`config.mk`:
```
export PLATFORM = ihp-sg13g2
export DESIGN_NAME = memcic_sched_flat
export DESIGN_NICKNAME = d
export VERILOG_FILES = /design/src/rtl/memcic_sched_if.sv /design/src/rtl/memcic_sched.sv /design/src/flat_wrapper.sv
export SDC_FILE = /design/constraint.sdc
export NUM_CORES = 1
export LEC_CHECK = 0
export BUFFER_PORTS_ARGS = -buffer_cell sg13g2_buf_2
export CAP_MARGIN = 10
export CORE_MARGIN = 24
export CORE_UTILIZATION = 55
export DETAILED_ROUTE_END_ITERATION = 8
export PLACE_DENSITY = 0.87
export SYNTH_ARGS = -nofsm -noshare
export SYNTH_HDL_FRONTEND = slang
export SYNTH_SLANG_ARGS = --single-unit
export TNS_END_PERCENT = 100
```
`constraint.sdc`:
```
create_clock -name clock -period 1.45 [get_ports clock]
set_clock_uncertainty 0.15 [all_clocks]
set_input_delay 0.0725 -clock clock [delete_from_list [all_inputs] [get_ports clock]]
set_output_delay 0.0725 -clock clock [all_outputs]
set_load 0.01 [all_outputs]
```
`src/rtl/memcic_sched_if.sv`:
```
// Bus bundle between the channel-sharing scheduler, its requesters and the shared CIC engine.
// The scheduler takes the slave view; whatever surrounds it takes the master view.
interface memcic_sched_if #(
  parameter int unsigned NCH = 4,
  parameter int unsigned CW  = 2
);
  logic [NCH-1:0]    in_strobe;
  logic [24*NCH-1:0] in_data;
  logic              cic_strobe;
  logic [23:0]       cic_data;
  logic [CW-1:0]     cic_chan;
  logic              cic_out_strobe;
  logic [23:0]       cic_out_data;
  logic [NCH-1:0]    out_strobe;
  logic [23:0]       out_data;
  logic [NCH-1:0]    overrun;
  logic              clear_overrun;

  modport master (
    output in_strobe, in_data, cic_out_strobe, cic_out_data, clear_overrun,
    input  cic_strobe, cic_data, cic_chan, out_strobe, out_data, overrun
  );

  modport slave (
    input  in_strobe, in_data, cic_out_strobe, cic_out_data, clear_overrun,
    output cic_strobe, cic_data, cic_chan, out_strobe, out_data, overrun
  );
endinterface

```
`src/rtl/memcic_sched.sv`:
```
// Round-robin scheduler sharing one memory-based CIC decimator between NCH sample streams.
// Strobes to the engine are spaced at least GAP cycles apart; outputs are routed by channel tag.
module memcic_sched #(
  parameter int unsigned NCH    = 4,
  parameter int unsigned CW     = 2,
  parameter int unsigned STAGES = 11,
  parameter int unsigned GAP    = 2 * STAGES + 5
) (
  input logic           clock,
  input logic           reset_n,
  memcic_sched_if.slave bus
);
  localparam int unsigned GW = (GAP > 2) ? $clog2(GAP) : 1;

  typedef enum logic {StIdle, StWait} state_e;

  state_e                 state_q, state_d;
  logic [NCH-1:0]         pend_q, pend_d;
  logic [CW-1:0]          rr_q, rr_d;
  logic [GW-1:0]          gap_q, gap_d;
  logic [NCH-1:0][23:0]   hold_q, hold_d;
  logic                   cic_strobe_q, cic_strobe_d;
  logic [23:0]            cic_data_q, cic_data_d;
  logic [CW-1:0]          cic_chan_q, cic_chan_d;
  logic [NCH-1:0]         out_strobe_q, out_strobe_d;
  logic [23:0]            out_data_q, out_data_d;
  logic [NCH-1:0]         overrun_q, overrun_d;

  logic                   grant;
  logic [CW-1:0]          gnt_idx;
  logic [CW:0]            idx;

  // First pending channel at or after rr_q, wrapping at NCH-1.
  always_comb begin
    grant   = 1'b0;
    gnt_idx = '0;
    idx     = '0;
    for (int k = 0; k < int'(NCH); k++) begin
      idx = {1'b0, rr_q} + (CW + 1)'(k);
      if (idx >= (CW + 1)'(NCH)) idx = idx - (CW + 1)'(NCH);
      if (!grant && pend_q[idx[CW-1:0]]) begin
        grant   = 1'b1;
        gnt_idx = idx[CW-1:0];
      end
    end
  end

  always_comb begin
    state_d      = state_q;
    pend_d       = pend_q;
    rr_d         = rr_q;
    gap_d        = gap_q;
    hold_d       = hold_q;
    cic_strobe_d = 1'b0;
    cic_data_d   = cic_data_q;
    cic_chan_d   = cic_chan_q;
    out_strobe_d = '0;
    out_data_d   = out_data_q;
    overrun_d    = bus.clear_overrun ? '0 : overrun_q;

    unique case (state_q)
      StIdle: begin
        if (grant) begin
          state_d         = StWait;
          cic_strobe_d    = 1'b1;
          cic_data_d      = hold_q[gnt_idx];
          cic_chan_d      = gnt_idx;
          pend_d[gnt_idx] = 1'b0;
          rr_d            = (gnt_idx == CW'(NCH - 1)) ? '0 : gnt_idx + 1'b1;
          // WAIT lasts GAP-1 cycles so the next IDLE grant lands exactly GAP after this strobe.
          gap_d           = GW'(GAP - 2);
        end
      end
      StWait: begin
        if (bus.cic_out_strobe) begin
          out_strobe_d[cic_chan_q] = 1'b1;
          out_data_d               = bus.cic_out_data;
        end
        if (gap_q == '0) begin
          state_d = StIdle;
        end else begin
          gap_d = gap_q - 1'b1;
        end
      end
      default: state_d = StIdle;
    endcase

    // pend_d already reflects this cycle's grant, so a granted channel never flags overrun.
    for (int i = 0; i < int'(NCH); i++) begin
      if (bus.in_strobe[i]) begin
        if (pend_d[i]) overrun_d[i] = 1'b1;
        pend_d[i] = 1'b1;
        hold_d[i] = bus.in_data[24*i +: 24];
      end
    end
  end

  always_ff @(posedge clock) begin
    if (!reset_n) begin
      state_q      <= StIdle;
      pend_q       <= '0;
      rr_q         <= '0;
      gap_q        <= '0;
      hold_q       <= '0;
      cic_strobe_q <= 1'b0;
      cic_data_q   <= '0;
      cic_chan_q   <= '0;
      out_strobe_q <= '0;
      out_data_q   <= '0;
      overrun_q    <= '0;
    end else begin
      state_q      <= state_d;
      pend_q       <= pend_d;
      rr_q         <= rr_d;
      gap_q        <= gap_d;
      hold_q       <= hold_d;
      cic_strobe_q <= cic_strobe_d;
      cic_data_q   <= cic_data_d;
      cic_chan_q   <= cic_chan_d;
      out_strobe_q <= out_strobe_d;
      out_data_q   <= out_data_d;
      overrun_q    <= overrun_d;
    end
  end

  assign bus.cic_strobe = cic_strobe_q;
  assign bus.cic_data   = cic_data_q;
  assign bus.cic_chan   = cic_chan_q;
  assign bus.out_strobe = out_strobe_q;
  assign bus.out_data   = out_data_q;
  assign bus.overrun    = overrun_q;
endmodule

```
`src/flat_wrapper.sv`:
```
// flat-port wrapper written by rule: the top's interface ports become plain ports
module memcic_sched_flat 
#(
  parameter int unsigned NCH    = 4,
  parameter int unsigned CW     = 2,
  parameter int unsigned STAGES = 11,
  parameter int unsigned GAP    = 2 * STAGES + 5
)
  (clock, reset_n, bus_in_strobe, bus_in_data, bus_cic_out_strobe, bus_cic_out_data, bus_clear_overrun, bus_cic_strobe, bus_cic_data, bus_cic_chan, bus_out_strobe, bus_out_data, bus_overrun);
  memcic_sched_if #(.NCH(NCH), .CW(CW)) bus_i ();
  input logic clock;
  input logic reset_n;
  input wire logic [$bits(bus_i.in_strobe)-1:0] bus_in_strobe;
  input wire logic [$bits(bus_i.in_data)-1:0] bus_in_data;
  input wire logic [$bits(bus_i.cic_out_strobe)-1:0] bus_cic_out_strobe;
  input wire logic [$bits(bus_i.cic_out_data)-1:0] bus_cic_out_data;
  input wire logic [$bits(bus_i.clear_overrun)-1:0] bus_clear_overrun;
  output wire logic [$bits(bus_i.cic_strobe)-1:0] bus_cic_strobe;
  output wire logic [$bits(bus_i.cic_data)-1:0] bus_cic_data;
  output wire logic [$bits(bus_i.cic_chan)-1:0] bus_cic_chan;
  output wire logic [$bits(bus_i.out_strobe)-1:0] bus_out_strobe;
  output wire logic [$bits(bus_i.out_data)-1:0] bus_out_data;
  output wire logic [$bits(bus_i.overrun)-1:0] bus_overrun;
  assign bus_i.in_strobe = bus_in_strobe;
  assign bus_i.in_data = bus_in_data;
  assign bus_i.cic_out_strobe = bus_cic_out_strobe;
  assign bus_i.cic_out_data = bus_cic_out_data;
  assign bus_i.clear_overrun = bus_clear_overrun;
  assign bus_cic_strobe = bus_i.cic_strobe;
  assign bus_cic_data = bus_i.cic_data;
  assign bus_cic_chan = bus_i.cic_chan;
  assign bus_out_strobe = bus_i.out_strobe;
  assign bus_out_data = bus_i.out_data;
  assign bus_overrun = bus_i.overrun;
  memcic_sched #(.NCH(NCH), .CW(CW), .STAGES(STAGES), .GAP(GAP)) u_core (.clock(clock), .reset_n(reset_n), .bus(bus_i));
endmodule
```
* Yosys cells after proc, flatten, opt, wreduce, memory -nomap -nowiden
Cells that the tools add are included.
Word-level totals: bits in registers 167, input bits 128, output and inout bits 59, logic and storage cells 104
Operators by class: add/sub/neg operators 9, $lt $le $gt $ge 12, equality and inequality tests 3, mux-type cells 48, bitwise operators 4, reduce and logical (&&, ||, !) cells 14
Operators by type and width (count):
- binary-select mux 24 bit (select 2 bit) | 1
- two-way mux 1 bit | 24
- two-way mux 24 bit | 1
- < comparator 2 x 3 -> 1 bit (second input constant) | 6
- two-way mux 2 bit | 9
- two-way mux 4 bit | 3
- two-way mux 5 bit | 2
- case mux 5 bit (2 select lines) | 1
- >= comparator 3 bit (second input constant) | 3
- binary-select mux 1 bit (select 2 bit) | 4
- subtractor 2 x 1 -> 2 bit (second input constant) | 4
- adder 2 x 2 -> 3 bit (second input constant) | 2
- AND reduction 2 bit | 3
- logical AND 1 bit | 5
- logical NOT 5 bit | 1
- subtractor 5 x 1 -> 5 bit (second input constant) | 1
- AND 4 bit | 1
- demux 1 bit (select 2 bit) | 2
- >= comparator 2 x 1 -> 1 bit (second input constant) | 2
- inverter 4 bit | 1
- adder 2 x 1 -> 3 bit (second input constant) | 1
- >= comparator 2 x 3 -> 1 bit (second input constant) | 1
- logical NOT 1 bit | 3
- AND reduction 3 bit | 1
- other kinds (7) | 8

* Depth between registers and ports, before layout
Gate-level depths: netlist (run 1).
depth in word-level cells 24, gate-level depth with buffers 8, depth with buffers taken out 5

* Worst setup path before layout (run 1)
No wires, ideal clock.
kind flip-flop to flip-flop, start point reg u_core.pend_q[2], end point reg u_core.cic_data_q[0], in the netlist u_core.bus.cic_data[0], setup time 0.119 ns, arrival 0.952 ns, data required time 1.181 ns, slack 0.229 ns, stages on the path, launching flop included 9, path buffers 3, path through dfrbpq_1 buf_8 nor2b_1 or4_1 buf_4 nand2_2 buf_8 mux2_1 a21o_1
Between the ends: longest elaborated chain between the ends 14, elaborated cells on any way between the ends 25, those cells by class mux (18); reduce/logical (7)
Ends and longest elaborated chain:
- from (decl) | RTL line memcic_sched.sv:18 | logic [NCH-1:0] pend_q, pend_d;
- from (signal assigned) | RTL line memcic_sched.sv:113 | pend_q <= pend_d;
- binary-select mux 1 bit (select 2 bit) | RTL line memcic_sched.sv:41 | if (!grant && pend_q[idx[CW-1:0]]) begin
- two-way mux 1 bit (not written as such) | RTL line memcic_sched.sv:41
- two-way mux 1 bit | RTL line memcic_sched.sv:41
- logical NOT 1 bit | RTL line memcic_sched.sv:41
- logical AND 1 bit | RTL line memcic_sched.sv:41
- two-way mux 1 bit | RTL line memcic_sched.sv:41
- logical NOT 1 bit | RTL line memcic_sched.sv:41
- logical AND 1 bit | RTL line memcic_sched.sv:41
- two-way mux 1 bit | RTL line memcic_sched.sv:41
- logical NOT 1 bit | RTL line memcic_sched.sv:41
- logical AND 1 bit | RTL line memcic_sched.sv:41
- two-way mux 2 bit | RTL line memcic_sched.sv:41
- binary-select mux 24 bit (select 2 bit) | RTL line memcic_sched.sv:66 | cic_data_d = hold_q[gnt_idx];
- two-way mux 24 bit (not written as such) | RTL line memcic_sched.sv:66
- to (signal assigned) | RTL line memcic_sched.sv:118 | cic_data_q <= cic_data_d;
- to (decl) | RTL line memcic_sched.sv:23 | logic [23:0] cic_data_q, cic_data_d;
Parallel ways exist; a longest one is shown, timed or not. The select of a mux whose other input is x is not followed. A chain may end at the register's enable or synchronous reset.

* Final worst setup path (run 1)
start point reg u_core.pend_q[2], end point reg u_core.cic_data_q[16], in the netlist u_core.bus.cic_data[16]
Same word-level chain as after synthesis.

==> results of run 1 <==
[kinds of logic (layout without fill, tap and decap cells)]
logic type	Yosys count	count (layout)	share of synthesized area
xor gates and xnor gates	1	1	0.000977
muxes	9	9	0.0110
and+or+nand+nor	341	341	0.191
other	1	167	0.000489
buffers and inverters	111	646	0.0684
DFF	167	167	0.551
AOI/OAI and AO/OA	274	274	0.178
[area by class of cell]
cell class	instances	area (um^2)	share of cell area
Sequential cell	167	8190	0.350
Timing Repair Buffer	560	6630	0.283
Multi-Input combinational cell	625	5690	0.243
Clock buffer	49	1500	0.0642
Tie cell	167	1210	0.0517
Inverter	30	165	0.00705
Clock inverter	7	38.1	0.00163
[power by group]
part	switching (mW)	total (mW)	internal, mW
Combinational	1.10	2.05	0.953
Clock	1.74	5.03	3.29
Sequential	0.197	6.85	6.66
Total	3.04	13.9	10.9
[synthesized netlist by cell type, drive strengths merged]
master	number
o21ai	49
nor2	24
a22oi	2
nand3b	9
tiehi	1
a21o	12
nand4	1
xnor2	1
a21oi	192
inv	30
and3	15
nor3	8
a221oi	19
nand2	191
or2	2
dfrbpq	167
mux2	9
and2	2
or4	4
buf	81
nand2b	51
nor2b	7
or3	1
nand3	26
[worst max-delay path: cells and delay by family (launching register included)]
| kind | cells | cell delay, ps |
|---|---|---|
| flops | 1 | 240 |
| simple gates | 2 | 350 |
| buf+inv | 1 | 200 |
| compound gates | 3 | 490 |
[timing repair]
item / CTS / global route
setup buffers: 0 / 30
hold buffers: 229 / 0
pin swaps: 1 / 15
gates resized for setup: 2 / 42
endpoints found under the hold margin: 135 / 0
setup endpoints to repair: 10 / 44
[worst paths after layout]
kind                                         startpoint                       to  slack, ps
worst max-delay path                   u_core.pend_q[2]  u_core.bus.cic_data[16]       -120
worst min-delay path                   bus_in_strobe[1]        u_core.hold_q[24]         80
worst max register to register         u_core.pend_q[2]  u_core.bus.cic_data[16]       -120
worst min register to register  u_core.bus.out_data[12]  u_core.bus.out_data[12]        150
[state kept, by name, summed over array words and instances, names as in the netlist]
register / flops
u_core.hold_q: 96
u_core.bus.cic_data: 24
u_core.bus.out_data: 24
u_core.gap_q: 5
u_core.bus.out_strobe: 4
u_core.bus.overrun: 4
u_core.pend_q: 4
u_core.bus.cic_chan: 2
u_core.rr_q: 2
u_core.bus.cic_strobe: 1
u_core.state_q: 1
[routing by layer]
layer / track usage / vias to the layer above
Metal5: 0 / -
Metal3: 0.191 / 1110
Metal4: 0.0446 / 39
Metal1: - / 4418
Metal2: 0.412 / 4979
[per-stage QoR]
step | TNS [ps] | setup slack (ps) | util | std cells
5_1_grt | -2200 | -177 | 0.899 | 1605
6_report | -1130 | -123 | 0.899 | 1605
3_5_place_dp | 0 | 6.74 | 0.683 | 1290
2_1_floorplan | 0 | 229 | - | 1070
3_3_place_gp | 0 | 26.3 | 0.683 | 1290
4_1_cts | 0 | 6.83 | 0.885 | 1575
==> metrics.cfg, run 1 <==
[cts]
clock_latency_ps=380
htreeDepth=5
cts_buffer_depth=3
clk_pin_slew_ps=30
cts_tree=built
clock_sinks=167
ctsRootBufferMaster=buf_8
cts_buffers=49

[critical_path]
crit_type=reg2reg
critPathArrivalTime_ps=1660
crit_path_max_fanout=8
start_kind=flop
slowest_stage=dfrbpq_2
crit_top_cell=a21oi_1
max_stage_delay_ps=240
cp-end-kind=flop
worstPathRequired_ps=1540
rr_worst_depth=6
crit_chain=nor2b_2 -> or4_1 -> buf_1 -> a21oi_1 -> o21ai_1 -> a21oi_1

[route]
dr_wl_metal3_um=20600
drtPass1Iterations=5
dr_wl_metal4_um=10500
drc=0
vias_per_cell=6.57
ant_nets=0
wl_per_cell_um=36.5
first_iter_violations=1538
routed_wl_um=58700
wl_metal2_um=27300
vias=10546
top_layer_used=Metal5

[timing]
setup_viol=19
timing.final.hold_violations=0
fmax_ghz=0.636
whs_ps=76.5
finalCriticalPeriod_ps=1570
grt_setup_unrepaired=yes
slew_headroom=0.891
worst_pin_slew_ps=274
period_share=1.08
layout_setup_ws_ps=-123
report.final.slew_viol_count=0
drv_fanout=1

[pwr]
vdd_drop_max_v=0.0161
power.leakage_nw=428
p_per_area_nw_per_um2=595
fin_total_pwr_mw=13.9

[synth]
ys_ff_latch=167
synthTopCellsByArea=dfrbpq_1 55%, a21oi_1 12%, nand2_1 9.2%, nand2b_1 3.1%, o21ai_1 3.0%
synth_area_um2=14900
postSynthCellCount=904
synth_top_area_frac=0.551
synth_largest_area_cell=dfrbpq_1
yosys_warnings=1
synth_cell_types=30
synth_area_per_cell_um2=16.4
synth_seq_area_share=0.551

[status]
status=finished, violations left
failed_checks=fanout limit, setup timing

[floorplanning]
die_x_um=212
die_y_um=212
start_util=0.570
rows=42
io_pins=187
coreArea_um2=26100
die_area_um2=45100
tap_cells=0

[worst_hold_path]
min_path_cells=4
hold_class=in2reg

[layout]
layout_commonest_cell=dlygate4sd3_1
layout_common_cells=229 x dlygate4sd3_1, 202 x buf_2, 189 x a21oi_1, 188 x nand2_1, 167 x tiehi
fillers=643
fin_nets=1728
diodes=0
post-route-cell-area_um2=23400
syn_to_final_growth_pct=57.7
drive_gt1_frac=0.178

[grt]
grt_max_degree=17
grt_pass1_vias=9658
gr-total-overflow=0
grt_antenna_before_repair=0
grt_pass1_wl_um=77300
grt_usage=0.154

[place]
placedInstanceArea_um2=17800
port_buffers=186
gp_congestion=0.596
hpwl_um=28900

[job]
drv_cap=0

Power figures use the tool's default switching activity.
==> run 2, diff against run 1 <==
RECOVER_POWER = 25   (was not set)
==> run 2 against run 1 <==
The run still ends with fanout limit, setup timing unresolved. Clock power about the same. Maximum frequency down 0.12%. Combinational power about the same. Critical path depth up 1. Die area unchanged. Total power about the same. Register-to-register slack about the same. Critical endpoint is now u_core.bus.cic_data[7].
==> metrics.cfg, run 2 (same netlist as run 1, synthesis figures left out) <==
[floorplanning]
start_util=0.570  ; unchanged
rows=42  ; unchanged
io_pins=187  ; unchanged
die_y_um=212  ; unchanged
tap_cells=0  ; unchanged
coreArea_um2=26100  ; unchanged
die_area_um2=45100  ; unchanged
die_x_um=212  ; unchanged

[critical_path]
crit_path_max_fanout=8  ; unchanged
worstPathRequired_ps=1520  ; -20 ps
crit_chain=nor2b_2 -> or4_1 -> buf_4 -> buf_2 -> a21oi_1 -> o21ai_1 -> a21oi_1
slowest_stage=dfrbpq_2
start_kind=flop
crit_type=reg2reg
critPathArrivalTime_ps=1650  ; about the same
crit_top_cell=a21oi_1
worstReg2RegEnd=u_core.bus.cic_data[7]
worstSetupPathDepth=7  ; +1
cp-end-kind=flop
max_stage_delay_ps=240  ; about the same
cp_top_family=compound AO/OA/AOI/OAI gates
critical_path_buf_inv_count=2  ; +1
rr_startpoint=u_core.pend_q[2]
rr_worst_depth=7  ; +1
reg2reg_slack_ps=-120  ; about the same

[route]
dr_wl_metal3_um=20600  ; -0.13%
vias_per_cell=6.61  ; +0.53%
first_iter_violations=1639  ; +6.6%
vias=10602  ; +0.53%
dr_wl_metal4_um=10700  ; +1.3%
wl_metal2_um=27300  ; -0.12%
wl_per_cell_um=36.6  ; +0.15%
routed_wl_um=58700  ; +0.15%
ant_nets=0  ; unchanged
drc=0  ; unchanged
top_layer_used=Metal5
drtPass1Iterations=5  ; unchanged

[place]
gp_congestion=0.596  ; unchanged
pre_cts_slack_ps=6.74  ; unchanged
hpwl_um=28900  ; unchanged
dp_cells=1290  ; unchanged
port_buffers=186  ; unchanged

[cts]
ctsRootBufferMaster=buf_8
cts_tree=built
cts_buffer_depth=3  ; unchanged
htreeDepth=5  ; unchanged
clock_sinks=167  ; unchanged
cts_buffers=49  ; unchanged
clk_pin_slew_ps=30  ; about the same
clock_latency_ps=380  ; about the same

[grt]
grt_max_degree=17  ; unchanged
gr-total-overflow=0  ; unchanged
grt_usage=0.154  ; unchanged
grt_antenna_before_repair=0  ; unchanged
grt_pass1_vias=9658  ; unchanged
grt_pass1_wl_um=77300  ; unchanged

[timing]
setup_viol=20  ; +1
worst_pin_slew_ps=282  ; +7.89 ps
drv_fanout=1  ; unchanged
period_share=1.09  ; +0.00126
report.final.slew_viol_count=0  ; unchanged
whs_ps=61.2  ; -15.3 ps
fmax_ghz=0.635  ; -0.12%
timing.final.hold_violations=0  ; unchanged
layout_setup_ws_ps=-125  ; -1.83 ps
grt_setup_unrepaired=yes
finalCriticalPeriod_ps=1570  ; +1.83 ps
slew_headroom=0.888  ; -0.00315

[status]
status=finished, violations left
failed_checks=fanout limit, setup timing

[layout]
layout_commonest_cell=dlygate4sd3_1
fillers=660  ; +2.6%
drive_gt1_frac=0.163  ; -0.0156
instances_no_fill=1605  ; unchanged
layout_common_cells=229 x dlygate4sd3_1, 189 x a21oi_1, 188 x nand2_1, 177 x buf_2, 167 x tiehi
fin_nets=1728  ; unchanged
top_register=u_core.hold_q
largest_register_ffs=96  ; unchanged
syn_to_final_growth_pct=57.4
diodes=0  ; unchanged

[worst_hold_path]
worstHoldStart=bus_in_strobe[1]
hold_class=in2reg
min_to=u_core.hold_q[37]
min_path_cells=5  ; +1

[pwr]
vdd_drop_max_v=0.0162  ; +0.88%
power.leakage_nw=427  ; -0.40%
p_per_area_nw_per_um2=596  ; +0.19%

[job]
drv_cap=0  ; unchanged

## run 2: cell count changes in the layout (fill, tap and decap cells not counted)
cell	delta
buf_1	+25
buf_2	-25
## run 2: area by class of cell
class                           count  area, um^2  area share
Inverter                           30         165     0.00706
Clock inverter                      7        38.1     0.00163
Multi-Input combinational cell    625        5690       0.243
Clock buffer                       49        1500      0.0643
Timing Repair Buffer              560        6580       0.282
Sequential cell                   167        8190       0.350
Tie cell                          167        1210      0.0518
## run 2: per-layer routing
metal	up-vias	GRT usage
Metal1	4420	-
Metal2	4993	0.412
Metal3	1144	0.191
Metal4	45	0.0446
Metal5	-	0
## run 2: what timing repair did
| action | 4_1_cts | 5_1_grt |
|---|---|---|
| resized for setup | 2 | 42 |
| hold endpoints to repair | 135 | 0 |
| hold buffers | 229 | 0 |
| endpoints found under the setup margin | 10 | 44 |
| setup buffers | 0 | 30 |
| pin swaps | 1 | 15 |
| cloned | 0 | 0 |
## run 2: worst max path at each step
stage | from | end
finish | u_core.pend_q[2] | u_core.bus.cic_data[7]
global route | u_core.pend_q[2] | u_core.bus.cic_data[16]
CTS | u_core.pend_q[2] | u_core.bus.cic_data[15]
detailed placement | u_core.rr_q[1] | u_core.bus.cic_data[7]
global placement | u_core.pend_q[2] | u_core.bus.cic_data[19]
floorplan | u_core.pend_q[2] | u_core.bus.cic_data[0]
## run 2: worst min-delay path: cells and delay by family
kind,cells,cell delay (ps)
AOI/OAI and AO/OA,1,60
buffers and inverters,3,360
and+or+nand+nor,1,50
## run 2: stage by stage
stage	area [um^2]	TNS, ps	power [mW]	util
2_1_floorplan	16100	0	7.68	-
3_3_place_gp	17800	0	8.13	0.683
3_5_place_dp	17800	0	8.18	0.683
4_1_cts	23100	0	13.4	0.885
5_1_grt	23400	-2200	14.2	0.897
6_report	23400	-1150	13.9	0.897
## run 2: power breakdown
part	total (mW)	internal [mW]	switching, mW
sequential	6.85	6.66	0.197
combinational	2.05	0.944	1.10
clock	5.04	3.29	1.74
==> run 3, diff against run 2 <==
RECOVER_POWER = 100   (was 25)
==> run 3 against run 2 <==
The flow still finishes with violations (fanout limit, setup timing). Combinational power hardly changed. Worst setup slack worse by 10 ps. First-iteration DRC count is 17% lower. Sequential share of layout area is 0.13 points higher. Die area stayed put. Wire length hardly changed. Sequential power hardly changed. Largest cell class unchanged.
==> metrics.cfg, run 3 (same netlist as run 1, synthesis figures left out) <==
[status]
status=finished, violations left
failed_checks=fanout limit, setup timing

[critical_path]
crit_type=reg2reg
reg2reg_slack_ps=-130  ; about the same
cp-endpoint=u_core.bus.cic_data[16]
cp-end-kind=flop
start_kind=flop
worstReg2RegEnd=u_core.bus.cic_data[16]
critPathArrivalTime_ps=1680  ; +30 ps
rr_startpoint=u_core.pend_q[2]
crit_path_max_fanout=8  ; unchanged
worstPathRequired_ps=1540  ; +20 ps
crit_start=u_core.pend_q[2]
rr_worst_depth=6  ; -1

[timing]
finalSetupTns_ps=-1120  ; +25.1 ps
slew_headroom=0.897  ; +0.00952
period_share=1.09  ; +0.00698
timing.final.hold_violations=0  ; unchanged
whs_ps=58.5  ; -2.75 ps
report.final.slew_viol_count=0  ; unchanged
fmax_ghz=0.631  ; -0.64%
worst_pin_slew_ps=258  ; -23.9 ps
setup_viol=22  ; +10%
grt_setup_unrepaired=yes
drv_fanout=1  ; unchanged
finalCriticalPeriod_ps=1580  ; +10.1 ps
layout_setup_ws_ps=-135  ; -10.1 ps

[layout]
fillers=693  ; +5.0%
drive_gt1_frac=0.134  ; -0.0287
instances_no_fill=1605  ; unchanged
largest_register_ffs=96  ; unchanged
post-route-cell-area_um2=23300  ; -0.36%
syn_to_final_growth_pct=56.9
layout_commonest_cell=dlygate4sd3_1
diodes=0  ; unchanged
top_register=u_core.hold_q
fin_nets=1728  ; unchanged
layout_common_cells=229 x dlygate4sd3_1, 189 x a21oi_1, 188 x nand2_1, 187 x buf_1, 167 x tiehi
fin_util=0.894  ; -0.00320

[route]
dr_wl_metal3_um=20700  ; +0.34%
wl_metal2_um=27200  ; -0.37%
vias=10614  ; +0.11%
ant_nets=0  ; unchanged
dr_wl_metal4_um=10700  ; +0.68%
vias_per_cell=6.61  ; +0.11%
routed_wl_um=58800  ; about the same
top_layer_used=Metal5
wl_per_cell_um=36.6  ; about the same
drc=0  ; unchanged
drtPass1Iterations=5  ; unchanged
first_iter_violations=1354  ; -17%

[pwr]
fin_total_pwr_mw=13.9  ; -0.12%
p_per_area_nw_per_um2=597  ; +0.24%
vdd_drop_max_v=0.0163  ; +0.20%
power.leakage_nw=424  ; -0.51%

[cts]
cts_buffers=49  ; unchanged
clock_latency_ps=380  ; about the same
clock_sinks=167  ; unchanged
clk_pin_slew_ps=30  ; about the same
htreeDepth=5  ; unchanged
ctsRootBufferMaster=buf_8
cts_tree=built
cts_buffer_depth=3  ; unchanged

[floorplanning]
die_y_um=212  ; unchanged
coreArea_um2=26100  ; unchanged
tap_cells=0  ; unchanged
die_x_um=212  ; unchanged
die_area_um2=45100  ; unchanged
rows=42  ; unchanged
start_util=0.570  ; unchanged
io_pins=187  ; unchanged

[job]
drv_cap=0  ; unchanged

[place]
hpwl_um=28900  ; unchanged
placedInstanceArea_um2=17800  ; unchanged
dp_cells=1290  ; unchanged
gp_congestion=0.596  ; unchanged
port_buffers=186  ; unchanged
pre_cts_slack_ps=6.74  ; unchanged

[grt]
grt_pass1_wl_um=77300  ; unchanged
grt_usage=0.154  ; unchanged
gr-total-overflow=0  ; unchanged
grt_antenna_before_repair=0  ; unchanged
grt_max_degree=17  ; unchanged
grt_pass1_vias=9658  ; unchanged

[worst_hold_path]
hold_class=in2reg

-- run 3: changes by cell type in the layout (fill, tap and decap cells not counted) --
| cell | before | now |
|---|---|---|
| buf_2 | 177 | 131 |
| buf_1 | 141 | 187 |
-- run 3: worst max-delay path, cell delays in order (launching register included) --
cell      delay, ps
dfrbpq_2        240
nor2b_2         170
or4_1           190
buf_1           210
a21oi_1         130
o21ai_1         220
a21oi_1         140
-- run 3: how the worst min path moves through the flow --
stage,from,to,slack [ps],cells after the start
global route,bus_in_strobe[1],u_core.hold_q[24],60,4
global placement,bus_cic_out_data[23],u_core.bus.out_data[23],100,3
CTS,bus_in_strobe[1],u_core.hold_q[24],0.6,4
finish,bus_in_strobe[1],u_core.hold_q[24],60,4
detailed placement,bus_in_data[84],u_core.hold_q[84],100,3
floorplan,bus_in_data[23],u_core.hold_q[23],30,2
-- run 3: layout make-up --
cell class                 count  area [um^2]  area share
sequential                   167         8190       0.351
timing repair buffer         560         6500       0.279
multi-input combinational    625         5690       0.244
clock buffer                  49         1500      0.0645
tie                          167         1210      0.0520
inverter                      30          165     0.00708
clock inverter                 7         38.1     0.00163
-- run 3: what timing repair did --
action / 4_1_cts / 5_1_grt
hold buffers: 229 / 0
endpoints found under the setup margin: 10 / 44
hold endpoints to repair: 135 / 0
setup buffers: 0 / 30
resized for setup: 2 / 42
pin swaps: 1 / 15
-- run 3: layer usage --
layer,global-route usage,vias up
Metal3,0.191,1156
Metal4,0.0446,47
Metal5,0,-
Metal1,-,4422
Metal2,0.412,4989
-- run 3: report_power, final --
part	total, mW	internal [mW]	switching (mW)
logic	2.02	0.919	1.10
registers	6.85	6.66	0.196
clock network	5.05	3.29	1.76
total	13.9	10.9	3.05
